--- src/rtl/sequenciador_programa_if.sv ---
// Sequencer bus: instruction-memory read port plus the DIN/Run/Done handshake
// towards the processor control unit.
interface sequenciador_programa_if #(
  parameter int ADDR_W = 5
);
  logic [ADDR_W-1:0] MemAddr;
  logic              MemRd;
  logic [8:0]        MemData;
  logic [8:0]        DIN;
  logic              Run;
  logic              Done;

  modport master (output MemAddr, MemRd, DIN, Run, input MemData, Done);
  modport slave  (input MemAddr, MemRd, DIN, Run, output MemData, Done);
endinterface

--- src/rtl/sequenciador_programa.sv ---
// Program sequencer: fetches instructions (and mvi immediates), issues them to the
// processor with a Run pulse, advances the PC on Done, and guards Done with a watchdog.
module sequenciador_programa #(
  parameter int ADDR_W   = 5,
  parameter int END_ADDR = 31,
  parameter int TIMEOUT  = 8
) (
  input  logic                    Clock,
  input  logic                    Resetn,
  input  logic                    Start,
  input  logic                    Pause,
  sequenciador_programa_if.master bus,
  output logic                    Busy,
  output logic                    Halted,
  output logic                    Error,
  output logic [7:0]              InstrCount
);
  localparam int              WD_W    = $clog2(TIMEOUT + 1);
  localparam logic [ADDR_W:0] END_EXT = (ADDR_W+1)'(END_ADDR);
  localparam logic [2:0]      OP_MVI  = 3'b001;

  typedef enum logic [3:0] {
    S_IDLE, S_FETCH, S_LATCH, S_FETCH_IMM, S_LATCH_IMM, S_ISSUE,
    S_EXEC_T0, S_EXEC, S_ADVANCE, S_HALTED, S_ERROR
  } state_t;

  state_t            state_q, state_d;
  logic [ADDR_W-1:0] pc_q, pc_d;
  logic [8:0]        instr_q, instr_d;
  logic [8:0]        imm_q, imm_d;
  logic [WD_W-1:0]   wd_q, wd_d;
  logic [7:0]        cnt_q, cnt_d;
  logic [ADDR_W-1:0] mem_addr_q, mem_addr_d;
  logic              mem_rd_q, mem_rd_d;
  logic [8:0]        din_q, din_d;
  logic              run_q, run_d;
  logic              busy_q, busy_d;
  logic              halted_q, halted_d;
  logic              error_q, error_d;
  logic              cur_mvi, nxt_mvi;
  logic [ADDR_W:0]   last_addr;

  assign cur_mvi   = instr_q[8:6] == OP_MVI;
  assign nxt_mvi   = instr_d[8:6] == OP_MVI;
  // Last address occupied by the current instruction; one extra bit so PC+1 cannot wrap.
  assign last_addr = {1'b0, pc_q} + {{ADDR_W{1'b0}}, cur_mvi};

  always_comb begin
    state_d = state_q;
    pc_d    = pc_q;
    instr_d = instr_q;
    imm_d   = imm_q;
    wd_d    = wd_q;
    cnt_d   = cnt_q;
    case (state_q)
      S_IDLE:      if (Start) state_d = S_FETCH;
      S_FETCH:     state_d = S_LATCH;
      S_LATCH: begin
        instr_d = bus.MemData;
        state_d = (bus.MemData[8:6] == OP_MVI) ? S_FETCH_IMM : S_ISSUE;
      end
      S_FETCH_IMM: state_d = ({1'b0, pc_q} == END_EXT) ? S_ERROR : S_LATCH_IMM;
      S_LATCH_IMM: begin
        imm_d   = bus.MemData;
        state_d = S_ISSUE;
      end
      S_ISSUE: begin
        wd_d    = '0;
        state_d = S_EXEC_T0;
      end
      S_EXEC_T0:   state_d = S_EXEC;
      S_EXEC: begin
        wd_d = wd_q + WD_W'(1);
        if (bus.Done)                      state_d = S_ADVANCE;
        else if (wd_d >= WD_W'(TIMEOUT))   state_d = S_ERROR;
      end
      S_ADVANCE: begin
        pc_d = pc_q + (cur_mvi ? ADDR_W'(2) : ADDR_W'(1));
        if (cnt_q != 8'hFF) cnt_d = cnt_q + 8'd1;
        if (last_addr >= END_EXT) state_d = S_HALTED;
        else if (Pause)           state_d = S_IDLE;
        else                      state_d = S_FETCH;
      end
      S_HALTED: begin
        if (Start) begin
          pc_d    = '0;
          cnt_d   = '0;
          state_d = S_FETCH;
        end
      end
      S_ERROR:     state_d = S_ERROR;
      default:     state_d = S_IDLE;
    endcase
  end

  // Outputs are decoded from the next state so they are registered yet track state_q.
  always_comb begin
    mem_rd_d   = (state_d == S_FETCH) ||
                 (state_d == S_FETCH_IMM && {1'b0, pc_d} != END_EXT);
    mem_addr_d = (state_d == S_FETCH_IMM) ? pc_d + ADDR_W'(1) : pc_d;
    run_d      = state_d == S_ISSUE;
    din_d      = '0;
    case (state_d)
      S_ISSUE, S_EXEC_T0: din_d = instr_d;
      S_EXEC:             din_d = nxt_mvi ? imm_d : instr_d;
      default:            din_d = '0;
    endcase
    busy_d   = !(state_d inside {S_IDLE, S_HALTED, S_ERROR});
    halted_d = state_d == S_HALTED;
    error_d  = state_d == S_ERROR;
  end

  always_ff @(posedge Clock) begin
    if (Resetn) begin
      state_q    <= S_IDLE;
      pc_q       <= '0;
      instr_q    <= '0;
      imm_q      <= '0;
      wd_q       <= '0;
      cnt_q      <= '0;
      mem_addr_q <= '0;
      mem_rd_q   <= 1'b0;
      din_q      <= '0;
      run_q      <= 1'b0;
      busy_q     <= 1'b0;
      halted_q   <= 1'b0;
      error_q    <= 1'b0;
    end else begin
      state_q    <= state_d;
      pc_q       <= pc_d;
      instr_q    <= instr_d;
      imm_q      <= imm_d;
      wd_q       <= wd_d;
      cnt_q      <= cnt_d;
      mem_addr_q <= mem_addr_d;
      mem_rd_q   <= mem_rd_d;
      din_q      <= din_d;
      run_q      <= run_d;
      busy_q     <= busy_d;
      halted_q   <= halted_d;
      error_q    <= error_d;
    end
  end

  assign bus.MemAddr = mem_addr_q;
  assign bus.MemRd   = mem_rd_q;
  assign bus.DIN     = din_q;
  assign bus.Run     = run_q;
  assign Busy        = busy_q;
  assign Halted      = halted_q;
  assign Error       = error_q;
  assign InstrCount  = cnt_q;
endmodule

--- src/flat_wrapper.sv ---
// flat-port wrapper written by rule: the top's interface ports become plain ports
module sequenciador_programa_flat 
#(
  parameter int ADDR_W   = 5,
  parameter int END_ADDR = 31,
  parameter int TIMEOUT  = 8
)
  (Clock, Resetn, Start, Pause, Busy, Halted, Error, InstrCount, bus_MemAddr, bus_MemRd, bus_DIN, bus_Run, bus_MemData, bus_Done);
  sequenciador_programa_if #(.ADDR_W(ADDR_W)) bus_i ();
  input  logic Clock;
  input  logic Resetn;
  input  logic Start;
  input  logic Pause;
  output logic Busy;
  output logic Halted;
  output logic Error;
  output logic [7:0] InstrCount;
  output wire logic [$bits(bus_i.MemAddr)-1:0] bus_MemAddr;
  output wire logic [$bits(bus_i.MemRd)-1:0] bus_MemRd;
  output wire logic [$bits(bus_i.DIN)-1:0] bus_DIN;
  output wire logic [$bits(bus_i.Run)-1:0] bus_Run;
  input wire logic [$bits(bus_i.MemData)-1:0] bus_MemData;
  input wire logic [$bits(bus_i.Done)-1:0] bus_Done;
  assign bus_MemAddr = bus_i.MemAddr;
  assign bus_MemRd = bus_i.MemRd;
  assign bus_DIN = bus_i.DIN;
  assign bus_Run = bus_i.Run;
  assign bus_i.MemData = bus_MemData;
  assign bus_i.Done = bus_Done;
  sequenciador_programa #(.ADDR_W(ADDR_W), .END_ADDR(END_ADDR), .TIMEOUT(TIMEOUT)) u_core (.Clock(Clock), .Resetn(Resetn), .Start(Start), .Pause(Pause), .bus(bus_i), .Busy(Busy), .Halted(Halted), .Error(Error), .InstrCount(InstrCount));
endmodule
--- config.mk ---
export PLATFORM = asap7
export DESIGN_NAME = sequenciador_programa_flat
export DESIGN_NICKNAME = d
export VERILOG_FILES = /design/src/rtl/sequenciador_programa_if.sv /design/src/rtl/sequenciador_programa.sv /design/src/flat_wrapper.sv
export SDC_FILE = /design/constraint.sdc
export NUM_CORES = 1
export LEC_CHECK = 0
export BUFFER_PORTS_ARGS = -buffer_cell BUFx2_ASAP7_75t_R
export CAP_MARGIN = 20
export CORE_MARGIN = 2.5
export CORE_UTILIZATION = 63
export CORNER = TC
export DETAILED_ROUTE_END_ITERATION = 10
export GPL_TIMING_DRIVEN = 0
export PLACE_DENSITY = 0.87
export SLEW_MARGIN = 10
export SYNTH_ARGS = -nofsm -noshare
export SYNTH_HDL_FRONTEND = slang
export SYNTH_SLANG_ARGS = --single-unit
export TNS_END_PERCENT = 5
--- constraint.sdc ---
# times in ps, capacitances in fF
create_clock -name Clock -period 750 [get_ports Clock]
set_clock_uncertainty 5 [all_clocks]
set_input_delay 225 -clock Clock [delete_from_list [all_inputs] [get_ports Clock]]
set_output_delay 225 -clock Clock [all_outputs]
set_load 1 [all_outputs]
==> results of run 1 <==
==> logic make-up (layout without fill, tap and decap cells) <==
| logic type | after synthesis | after routing | share of synthesized area (%) |
|---|---|---|---|
| compound gates | 99 | 99 | 25.44 |
| xor+xnor | 3 | 3 | 1.114 |
| buf+inv | 64 | 119 | 9.010 |
| flops | 58 | 58 | 36.93 |
| simple gates | 134 | 134 | 27.51 |
==> per-layer routing <==
layer	part of all wire [%]	vias to the layer above	global-route usage, %
M1	-	1350	-
M2	38	1828	13.57
M3	47	205	11.49
M4	9.6	36	2.428
M5	4.9	0	2.518
M6	0	0	0
M7	0	-	0
==> sequential cells by signal, indices dropped and copies added (netlist names) <==
register,count
u_core.bus.DIN,9
u_core.Error,1
u_core.state_q,4
u_core.bus.MemRd,1
u_core.pc_q,5
u_core.imm_q,9
u_core.instr_q,9
u_core.Busy,1
u_core.Halted,1
u_core.InstrCount,8
u_core.bus.MemAddr,5
u_core.wd_q,4
u_core.bus.Run,1
==> cell usage after synthesis (2+ instances only) <==
library cell  number  share of area (%)
AND4x1            11                2.5
OR2x2              8                1.5
INVx1             42                4.0
AO21x1            28                5.3
OR4x1             11                2.5
AOI21x1           13                3.3
OR5x1              7                1.8
BUFx12f            2                1.1
BUFx6f             4                1.3
AND5x1             3               0.76
NAND3x1            2               0.70
INVx2              2               0.25
OR3x1             10                1.9
DFFHQNx1          58                 37
AO32x1             3               0.76
AOI221x1           2               0.89
NAND2x1           12                2.3
AO221x1            3               0.96
AO22x2             6                1.9
AO21x2             2               0.45
OA211x2           11                2.8
BUFx2             10                1.6
NOR2x1            29                5.5
AOI211x1           3                1.1
BUFx3              3               0.57
AO31x2             3                1.5
AND3x1            12                2.3
OAI21x1            7                1.8
AND2x2            27                5.2
OA21x2            14                3.1
==> worst paths after layout <==
kind / depth (start not counted) / from / endpoint / slack, ps
worst max-delay path: 7 / Resetn / u_core.bus.DIN[3] / 332
worst min-delay path: 1 / u_core.wd_q[0] / u_core.wd_q[0] / 61
worst max register to register: 7 / u_core.state_q[3] / u_core.bus.DIN[4] / 409
worst min register to register: 1 / u_core.wd_q[0] / u_core.wd_q[0] / 61
==> power breakdown <==
group | switching, mW | internal, mW
registers | 0.000842 | 0.0934
clock network | 0.0343 | 0.0410
logic | 0.0119 | 0.0101
total | 0.0471 | 0.144
==> worst reg2reg max path, stage delays in order (launching register included) <==
cell and delay [ps]:
DFFHQNx1 85, INVx3 32, AND4x1 34, BUFx3 27, AND5x1 50, OR4x1 29
OA211x2 40, AO22x2 30
==> area by class of cell <==
type	instances	share of cell area, %
flip-flops and latches	58	32.38
multi-input cells	236	47.40
plain buffers	19	4.020
well taps	60	3.350
clock buffers	14	3.238
inverters	45	3.881
repair buffers	39	5.444
clock inverters	2	0.2792
==> cells in the final DEF (no fill, tap or decap), drive strengths merged <==
master | synthesis | final
AOI22 | 1 | 1
OAI21 | 7 | 7
BUF | 19 | 72
OA21 | 14 | 14
AND3 | 12 | 12
DFFHQN | 58 | 58
OR5 | 7 | 7
NOR2 | 30 | 30
AO221 | 3 | 3
AND4 | 11 | 11
XNOR2 | 1 | 1
AO22 | 7 | 7
AOI21 | 13 | 13
OA22 | 1 | 1
AND2 | 27 | 27
AO21 | 30 | 30
AND5 | 3 | 3
OR3 | 10 | 10
AO31 | 3 | 3
AO32 | 3 | 3
AOI211 | 3 | 3
NAND2 | 13 | 13
OR4 | 11 | 11
AO211 | 1 | 1
OA211 | 11 | 11
AOI221 | 2 | 2
XOR2 | 2 | 2
INV | 45 | 47
NAND3 | 2 | 2
OR2 | 8 | 8
==> impl_results.md, run 1 <==
- Clock Tree Buf Depth: 2
- Hold Crit Class: reg2reg
- Tcrit/Tclk final: roughly 56%
- Global placement routability congestion: around 0.57
- Fin area: about 52 µm²
- Sequential share of the synthesized area: 36.93%
- Slew HR: 75.49%
- CTS Hold Bufs: 0
- Least-Margin Pin Slew: between 70 and 80 ps
- Final Core Density: roughly 76%
- Crit-path slowest cell: OA211x2
- CTS tree: done
- CP required: ~800 ps
- H-tree depth reported by CTS: 3
- Fill cell count: ~360
- Die X: 13.53 µm
- Critical Path AT: 471 ps
- Final nets: 422
- DR WL M4: roughly 88 µm
- CP endpoint kind: flop
- Router iterations before antenna repair: 5
- Yosys warns: 1
- CTS clk-pin slew, worst paths: a little over 30 ps
- Maxcap violations: 0
- # IOs: 41
- TritonCTS Buffers: 9
- Overall power: roughly 0.19 mW
- First-pass GRT wire length: roughly 1500 µm
- Setup TNS: 0 ps
- Crit path cell chain: BUFx2 > INVx1 > AND2x2 > AO32x1 > BUFx3 > OA211x2 > AO22x2
- CP peak stage delay: approximately 46 ps
- Slew Limit Fails: 0
- Die height: around 14 µm
- Max Clock Freq: between 2 and 2.5 GHz
- Pwr Density: 3669 mW/mm²
- Ant diodes: 0
- Async S/R FF share, synth: 0%
- Post-Syn Instances: 358
- Run status: finished clean
- Pleak: ~52 nW
- Routed len/inst: between 1.5 and 2 µm
- GRT overflow: 0
- Max FO, Critical Path: 10
- Fin. Hold Viols: 0
- Share of post-route cells with drive strength above 1: 37.05%
- FF/Latch Area: 16.91 µm²
- Seq cells post-synth: 58
- CTS resizes: 0
- Post-DP Area: 50.39 µm²
- Post-synth net total: about 370
- Vias: 3419
- Total Wirelength: just over 900 µm
- Synthesis-to-finish area growth: 14.04%
- Final worst setup slack: approximately 330 ps
- Largest net degree at the start of global routing: 11
- Peak VDD IR: 1.487 mV
- Routed M3 length: about 430 µm
- Drt via density: between 7 and 8
- Delay-heaviest family, CP: compound AO/OA/AOI/OAI gates
- Num rows: 30
- Antenna Nets Post-Route: 0
- Startpoint types: input port
- Core outline area: slightly below 70 µm²
- DIE AREA: around 180 µm²
- Port Buffers: 39
- CTS root buf: BUFx2
- Clock Latency Late Sink: about 62 ps
- DPL Wire Length: between 700 and 800 µm
- Post-route DRC: 0
- DR iter-0 viols: between 100 and 150
- Post-CTS Setup Bufs: 0
- WHS: around 61 ps
- GRT Resource Usage Total: under 10%
- Top FF cell, synth: DFFHQNx1
- Area of the multi-input gates: 24.76 µm²
- Placed insts: between 400 and 500
- Worst Path Buf+Inv: 3
- Starting density of the core: 66.69%
- Final min period: about 420 ps
- Final Setup Violations: 0
- Via count of the first global-routing pass: a little over 3000
- Fin cells: 473
- CTS sink cnt: slightly below 60
- Place WS: ~270 ps
- Avg Synthesized Cell Area: approximately 0.13 µm²
- Synth Cell Area: 45.80 µm²
- Library cells used by synthesis: 40
- WL M2: around 350 µm
- CP Class: in2reg
- RSZ-0062 raised after global routing: no
No activity file was read; power rests on OpenSTA's default activity.
==> run 2, diff against run 1 <==
Settings changed: CORE_UTILIZATION 63 to 59, PLACE_DENSITY 0.87 to 0.82.
Clock period 750 ps to 421 ps, I/O delays scaled along.
==> run 2 against run 1 <==
Global-route usage down 0.41 points; critical endpoint is now u_core.bus.DIN[5]; wire length down 2.0%; critical path depth unchanged; count of clock-buffer cells in the layout down 2; combinational power up 77%; sequential power up 78%.
==> impl_results.md, run 2 (synthesis results as in run 1) <==
- Run status: finished clean
- CTS sink cnt: 58 (unchanged)
- H-tree depth reported by CTS: 3 (unchanged)
- Post-DP Area: 50.45 µm² (+0.12%)
- Peak VDD IR: 2.900 mV (+95%)
- CP Launch Point: u_core.state_q[3]
- Hold Crit Class: reg2reg
- Post-route DRC: 0 (unchanged)
- Critical Path AT: 393 ps (-78 ps)
- CTS root buf: BUFx2
- CP Class: reg2reg
- FF-to-FF path depth: 7 (unchanged)
- Slew Limit Fails: 0 (unchanged)
- CP endpoint kind: flop
- Ant diodes: 0 (unchanged)
- Tcrit/Tclk final: between 80% and 90%
- WL M2: 342 µm (-1.4%)
- Placed insts: 459 (+0.44%)
- Reg-to-reg endpoint: u_core.bus.DIN[5]
- Router iterations before antenna repair: 4 (-1)
- Crit path to: u_core.bus.DIN[5]
- TritonCTS Buffers: 9 (unchanged)
- Post-CTS Setup Bufs: 0 (unchanged)
- WHS: 60.06 ps (-0.7900 ps)
- FF-to-FF setup slack: 75 ps (-333 ps)
- Final nets: 422 (unchanged)
- Drt via density: 7.149 (-1.1%)
- First-pass GRT wire length: 1440 µm (-1.4%)
- Pleak: 53.04 nW (+1.8%)
- Startpoint types: flop
- Fin area: 52.81 µm² (+1.1%)
- Largest net degree at the start of global routing: 13 (+2)
- CTS clk-pin slew, worst paths: 34 ps (+3 ps)
- # IOs: 41 (unchanged)
- Max Clock Freq: around 2.9 GHz
- Final min period: ~350 ps
- Clock Tree Buf Depth: 2 (unchanged)
- Overall power: 0.3746 mW (+95%)
- Routed M3 length: 411 µm (-5.1%)
- Maxcap violations: 0 (unchanged)
- Final Setup Violations: 0 (unchanged)
- Share of post-route cells with drive strength above 1: 37.05% (unchanged)
- Antenna Nets Post-Route: 0 (unchanged)
- GRT overflow: 0 (unchanged)
- Max FO, Critical Path: 8 (-2)
- DR iter-0 viols: 106 (+3.9%)
- DIE AREA: 190.7 µm² (+4.3%)
- Least-Margin Pin Slew: 78.75 ps (+0.3073 ps)
- Die height: 13.81 µm (+2.1%)
- Final worst setup slack: 75.45 ps (-256.5 ps)
- Slew HR: 75.39% (-0.096 points)
- Place WS: 37.96 ps (-231.6 ps)
- Port Buffers: 39 (unchanged)
- CP required: 469 ps (-334 ps)
- Die X: 13.81 µm (+2.1%)
- Global placement routability congestion: 0.5951 (+3.6%)
- Clock Latency Late Sink: 66 ps (+4 ps)
- Routed len/inst: 1.886 µm (-2.4%)
- Final Core Density: 72.12% (-3.9 points)
- Starting density of the core: 62.54% (-4.1 points)
- Synthesis-to-finish area growth: 15.31%
- Pwr Density: 7093 mW/mm² (+93%)
- DR WL M4: 97 µm (+10%)
- Total Wirelength: 896 µm (-2.0%)
- Vias: 3396 (-0.67%)
- RSZ-0062 raised after global routing: no
- Most frequent cells in the layout: 58 x BUFx2, 58 x DFFHQNx1, 42 x INVx1
- Setup TNS: 0 ps (unchanged)
- DPL Wire Length: 691.9 µm (-2.5%)
- Critical R2R Launch: u_core.state_q[3]
- Fin cells: 475 (+0.42%)
- Num rows: 31 (+3.3%)
- Via count of the first global-routing pass: 3039 (-0.20%)
- CTS Hold Bufs: 0 (unchanged)
- GRT Resource Usage Total: 5.739% (-0.41 points)
- Fin. Hold Viols: 0 (unchanged)
- CTS resizes: 0 (unchanged)
- CTS tree: done
- Core outline area: 73.22 µm² (+6.6%)
## run 2: routing by layer
metal | up-vias | GRT usage (%) | share of wire [%]
M7 | - | 0 | 0
M6 | 0 | 0 | 0
M5 | 0 | 2.579 | 5.0
M4 | 39 | 2.227 | 11
M3 | 201 | 10.58 | 46
M2 | 1806 | 12.70 | 38
M1 | 1350 | - | -
## run 2: area by class of cell
type | count | area (µm²)
clock buffers | 12 | 1.968
plain buffers | 19 | 2.100
inverters | 45 | 2.027
flip-flops and latches | 58 | 16.91
fillers | 411 | 20.41
clock inverters | 4 | 0.3937
well taps | 62 | 1.808
multi-input cells | 236 | 24.76
repair buffers | 39 | 2.843
## run 2: how the worst min path moves through the flow
stage                               from              to  cells past startpoint
after floorplan           u_core.wd_q[0]  u_core.wd_q[0]                      1
after global placement    u_core.wd_q[0]  u_core.wd_q[0]                      1
after detailed placement  u_core.wd_q[0]  u_core.wd_q[0]                      1
after CTS                 u_core.wd_q[0]  u_core.wd_q[0]                      1
after global routing      u_core.wd_q[0]  u_core.wd_q[0]                      1
final                     u_core.wd_q[0]  u_core.wd_q[0]                      1
## run 2: critical path, stage by stage, from the launching register on
cell and delay [ps]:
DFFHQNx1 85, INVx3 30, AND4x1 34, BUFx3 27, AND5x1 50, OR4x1 28
OA211x2 40, AO22x2 29
## run 2: power by group
| group | internal, mW | total [mW] | switching (mW) |
|---|---|---|---|
| Combinational | 0.0179 | 0.0389 | 0.0209 |
| Sequential | 0.166 | 0.168 | 0.00148 |
| Clock | 0.0974 | 0.168 | 0.0706 |
| Total | 0.282 | 0.375 | 0.0929 |
==> run 3, diff against run 2 <==
Clock period 421 ps to 330 ps, I/O delays scaled along.
==> run 3 against run 2 <==
Cell count increased by 1.5%; count of clock-buffer cells in the layout is the same; die area did not move; first-iteration DRC count down 11%; wire length is 0.67% higher; setup slack got worse by 74 ps; core utilization up 0.88 points; critical endpoint unchanged.
==> impl_results.md, run 3 (synthesis results as in run 1) <==
- CTS clk-pin slew, worst paths: 35 ps (about the same)
- CP required: 387 ps (-81 ps)
- Num rows: 31 (unchanged)
- Die X: 13.81 µm (unchanged)
- Fin. Hold Viols: 0 (unchanged)
- Final nets: 429 (+1.7%)
- Clock Tree Buf Depth: 2 (unchanged)
- Final Core Density: 73.00% (+0.88 points)
- Hold path cells: 2 (+1)
- Run status: finished clean
- Clock Latency Late Sink: 65 ps (about the same)
- FF-to-FF path depth: 6 (-1)
- P_sw: 0.1185 mW (+28%)
- Hold Path Sink: u_core.bus.MemAddr[2]
- Slew Limit Fails: 0 (unchanged)
- Max FO, Critical Path: 6 (-2)
- # IOs: 41 (unchanged)
- CTS Hold Bufs: 0 (unchanged)
- Critical Path AT: 385 ps (-8 ps)
- Sequential power share: 44.8% (about the same)
- Router iterations before antenna repair: 4 (unchanged)
- Routed M3 length: 411 µm (unchanged)
- Combinational power share: 10.4% (about the same)
- Starting density of the core: 62.54% (unchanged)
- GRT Resource Usage Total: 5.753% (+0.015 points)
- Placed insts: 459 (unchanged)
- Maxcap violations: 0 (unchanged)
- WHS: 56.47 ps (-3.597 ps)
- DR WL M4: 101 µm (+4.1%)
- Final min period: 328.2 ps (-17.30 ps)
- Vias: 3401 (+0.15%)
- DPL Wire Length: 691.9 µm (unchanged)
- Fill cell count: 410 (-0.24%)
- Post-route DRC: 0 (unchanged)
- H-tree depth reported by CTS: 3 (unchanged)
- Startpoint types: flop
- CTS sink cnt: 58 (unchanged)
- CTS root buf: BUFx2
- Fin cells: 482 (+1.5%)
- Slew HR: 77.11% (+1.7 points)
- Die height: 13.81 µm (unchanged)
- Core outline area: 73.22 µm² (unchanged)
- Ant diodes: 0 (unchanged)
- Sw frac: 24.81% (about the same)
- First-pass GRT wire length: 1447 µm (+0.49%)
- Overall power: 0.4778 mW (+28%)
- WL M2: 342 µm (unchanged)
- GRT overflow: 0 (unchanged)
- Critical R2R Launch: u_core.state_q[3]
- Drt via density: 7.056 (-1.3%)
- Pwr Density: 8940 mW/mm² (+26%)
- CP endpoint kind: flop
- Port Buffers: 39 (unchanged)
- Max Clock Freq: 3.047 GHz (+5.3%)
- FF-to-FF setup slack: 2 ps (-74 ps)
- Most frequent cells in the layout: 58 x BUFx2, 57 x DFFHQNx1, 42 x INVx1
- CTS tree: done
- Via count of the first global-routing pass: 3053 (+0.46%)
- Final Setup Violations: 0 (unchanged)
- Largest net degree at the start of global routing: 13 (unchanged)
- Synthesis-to-finish area growth: 16.71%
- Commonest non-fill, non-tap cell in the layout: BUFx2
- CP Class: reg2reg
- Internal power: 0.3592 mW (+28%)
- Pleak: 54.60 nW (+2.9%)
- Total Wirelength: 902 µm (+0.67%)
- Peak VDD IR: 3.700 mV (+28%)
- DR iter-0 viols: 94 (-11%)
- Setup TNS: 0 ps (unchanged)
- Reg-to-reg endpoint: u_core.bus.DIN[5]
- Share of post-route cells with drive strength above 1: 38.57% (+1.5 points)
- Least-Margin Pin Slew: 73.24 ps (-5.507 ps)
- Hold Crit Class: in2reg
- Antenna Nets Post-Route: 0 (unchanged)
- RSZ-0062 raised after global routing: no
- Global placement routability congestion: 0.5951 (unchanged)
- Min-Delay Startpoint: Resetn
- TritonCTS Buffers: 9 (unchanged)
- Routed len/inst: 1.871 µm (-0.79%)
- Clk pwr share: 44.9% (about the same)
- Tcrit/Tclk final: 99.47% (+17 points)
- DIE AREA: 190.7 µm² (unchanged)
run 3: cell types whose count changed in the layout (fill, tap and decap cells not counted):
| cell | change |
|---|---|
| DFFHQNx1 | -1 |
| DFFHQNx2 | +1 |
| AND3x1 | -1 |
| AND3x2 | +1 |
| BUFx3 | +7 |
run 3: layer usage:
layer	vias to the layer above	share of wire (%)	track usage [%]
M7	-	0	0
M6	0	0	0
M5	0	5.2	2.579
M4	43	11	2.227
M3	199	46	10.68
M2	1795	38	12.67
M1	1364	-	-
run 3: power groups by stage:
stage                     sequential, mW  clock (mW)  combinational, mW
after floorplan                    0.223           0             0.0400
after global placement             0.223           0             0.0490
after detailed placement           0.223           0             0.0494
after CTS                          0.214       0.216             0.0496
after global routing               0.214       0.224             0.0520
final                              0.214       0.214             0.0495
run 3: through the flow:
stage,cell area [µm²],setup WS (ps)
floorplan,45.80,7.493
global placement,50.45,-25.61
detailed placement,50.45,-25.74
CTS,53.00,3.153
global route,53.45,0.5116
finish,53.45,1.757
run 3: layout make-up:
| cell class | instances | area (µm²) | share of cell area [%] |
|---|---|---|---|
| Multi-Input combinational cell | 236 | 24.77 | 46.34 |
| Sequential cell | 58 | 16.93 | 31.67 |
| Timing Repair Buffer | 46 | 3.455 | 6.465 |
| Buffer | 19 | 2.100 | 3.928 |
| Inverter | 45 | 2.027 | 3.792 |
| Clock buffer | 12 | 1.968 | 3.682 |
| Tap cell | 62 | 1.808 | 3.382 |
| Clock inverter | 4 | 0.3937 | 0.7365 |
run 3: worst max-delay path: stages (launching register included):
cell      delay [ps]
DFFHQNx2          78
BUFx3             28
OR3x1             43
OR5x1             61
AO22x1            35
OA211x2           43
AO22x2            30
run 3: how the worst max path moves through the flow:
| stage | startpoint | endpoint | slack, ps | depth (start not counted) |
|---|---|---|---|---|
| after floorplan | Resetn | u_core.bus.DIN[0] | 7 | 7 |
| after global routing | u_core.state_q[3] | u_core.bus.DIN[5] | 0.5 | 6 |
| after global placement | Resetn | u_core.bus.DIN[5] | -26 | 7 |
| final | u_core.state_q[3] | u_core.bus.DIN[5] | 2 | 6 |
| after detailed placement | Resetn | u_core.bus.DIN[0] | -26 | 7 |
| after CTS | u_core.wd_q[0] | u_core.bus.DIN[5] | 3 | 6 |
run 3: what timing repair did:
item / 4_1_cts / 5_1_grt
setup buffers: 2 / 5
pin swaps: 0 / 0
gates resized for setup: 1 / 1
setup endpoints to repair: 6 / 4
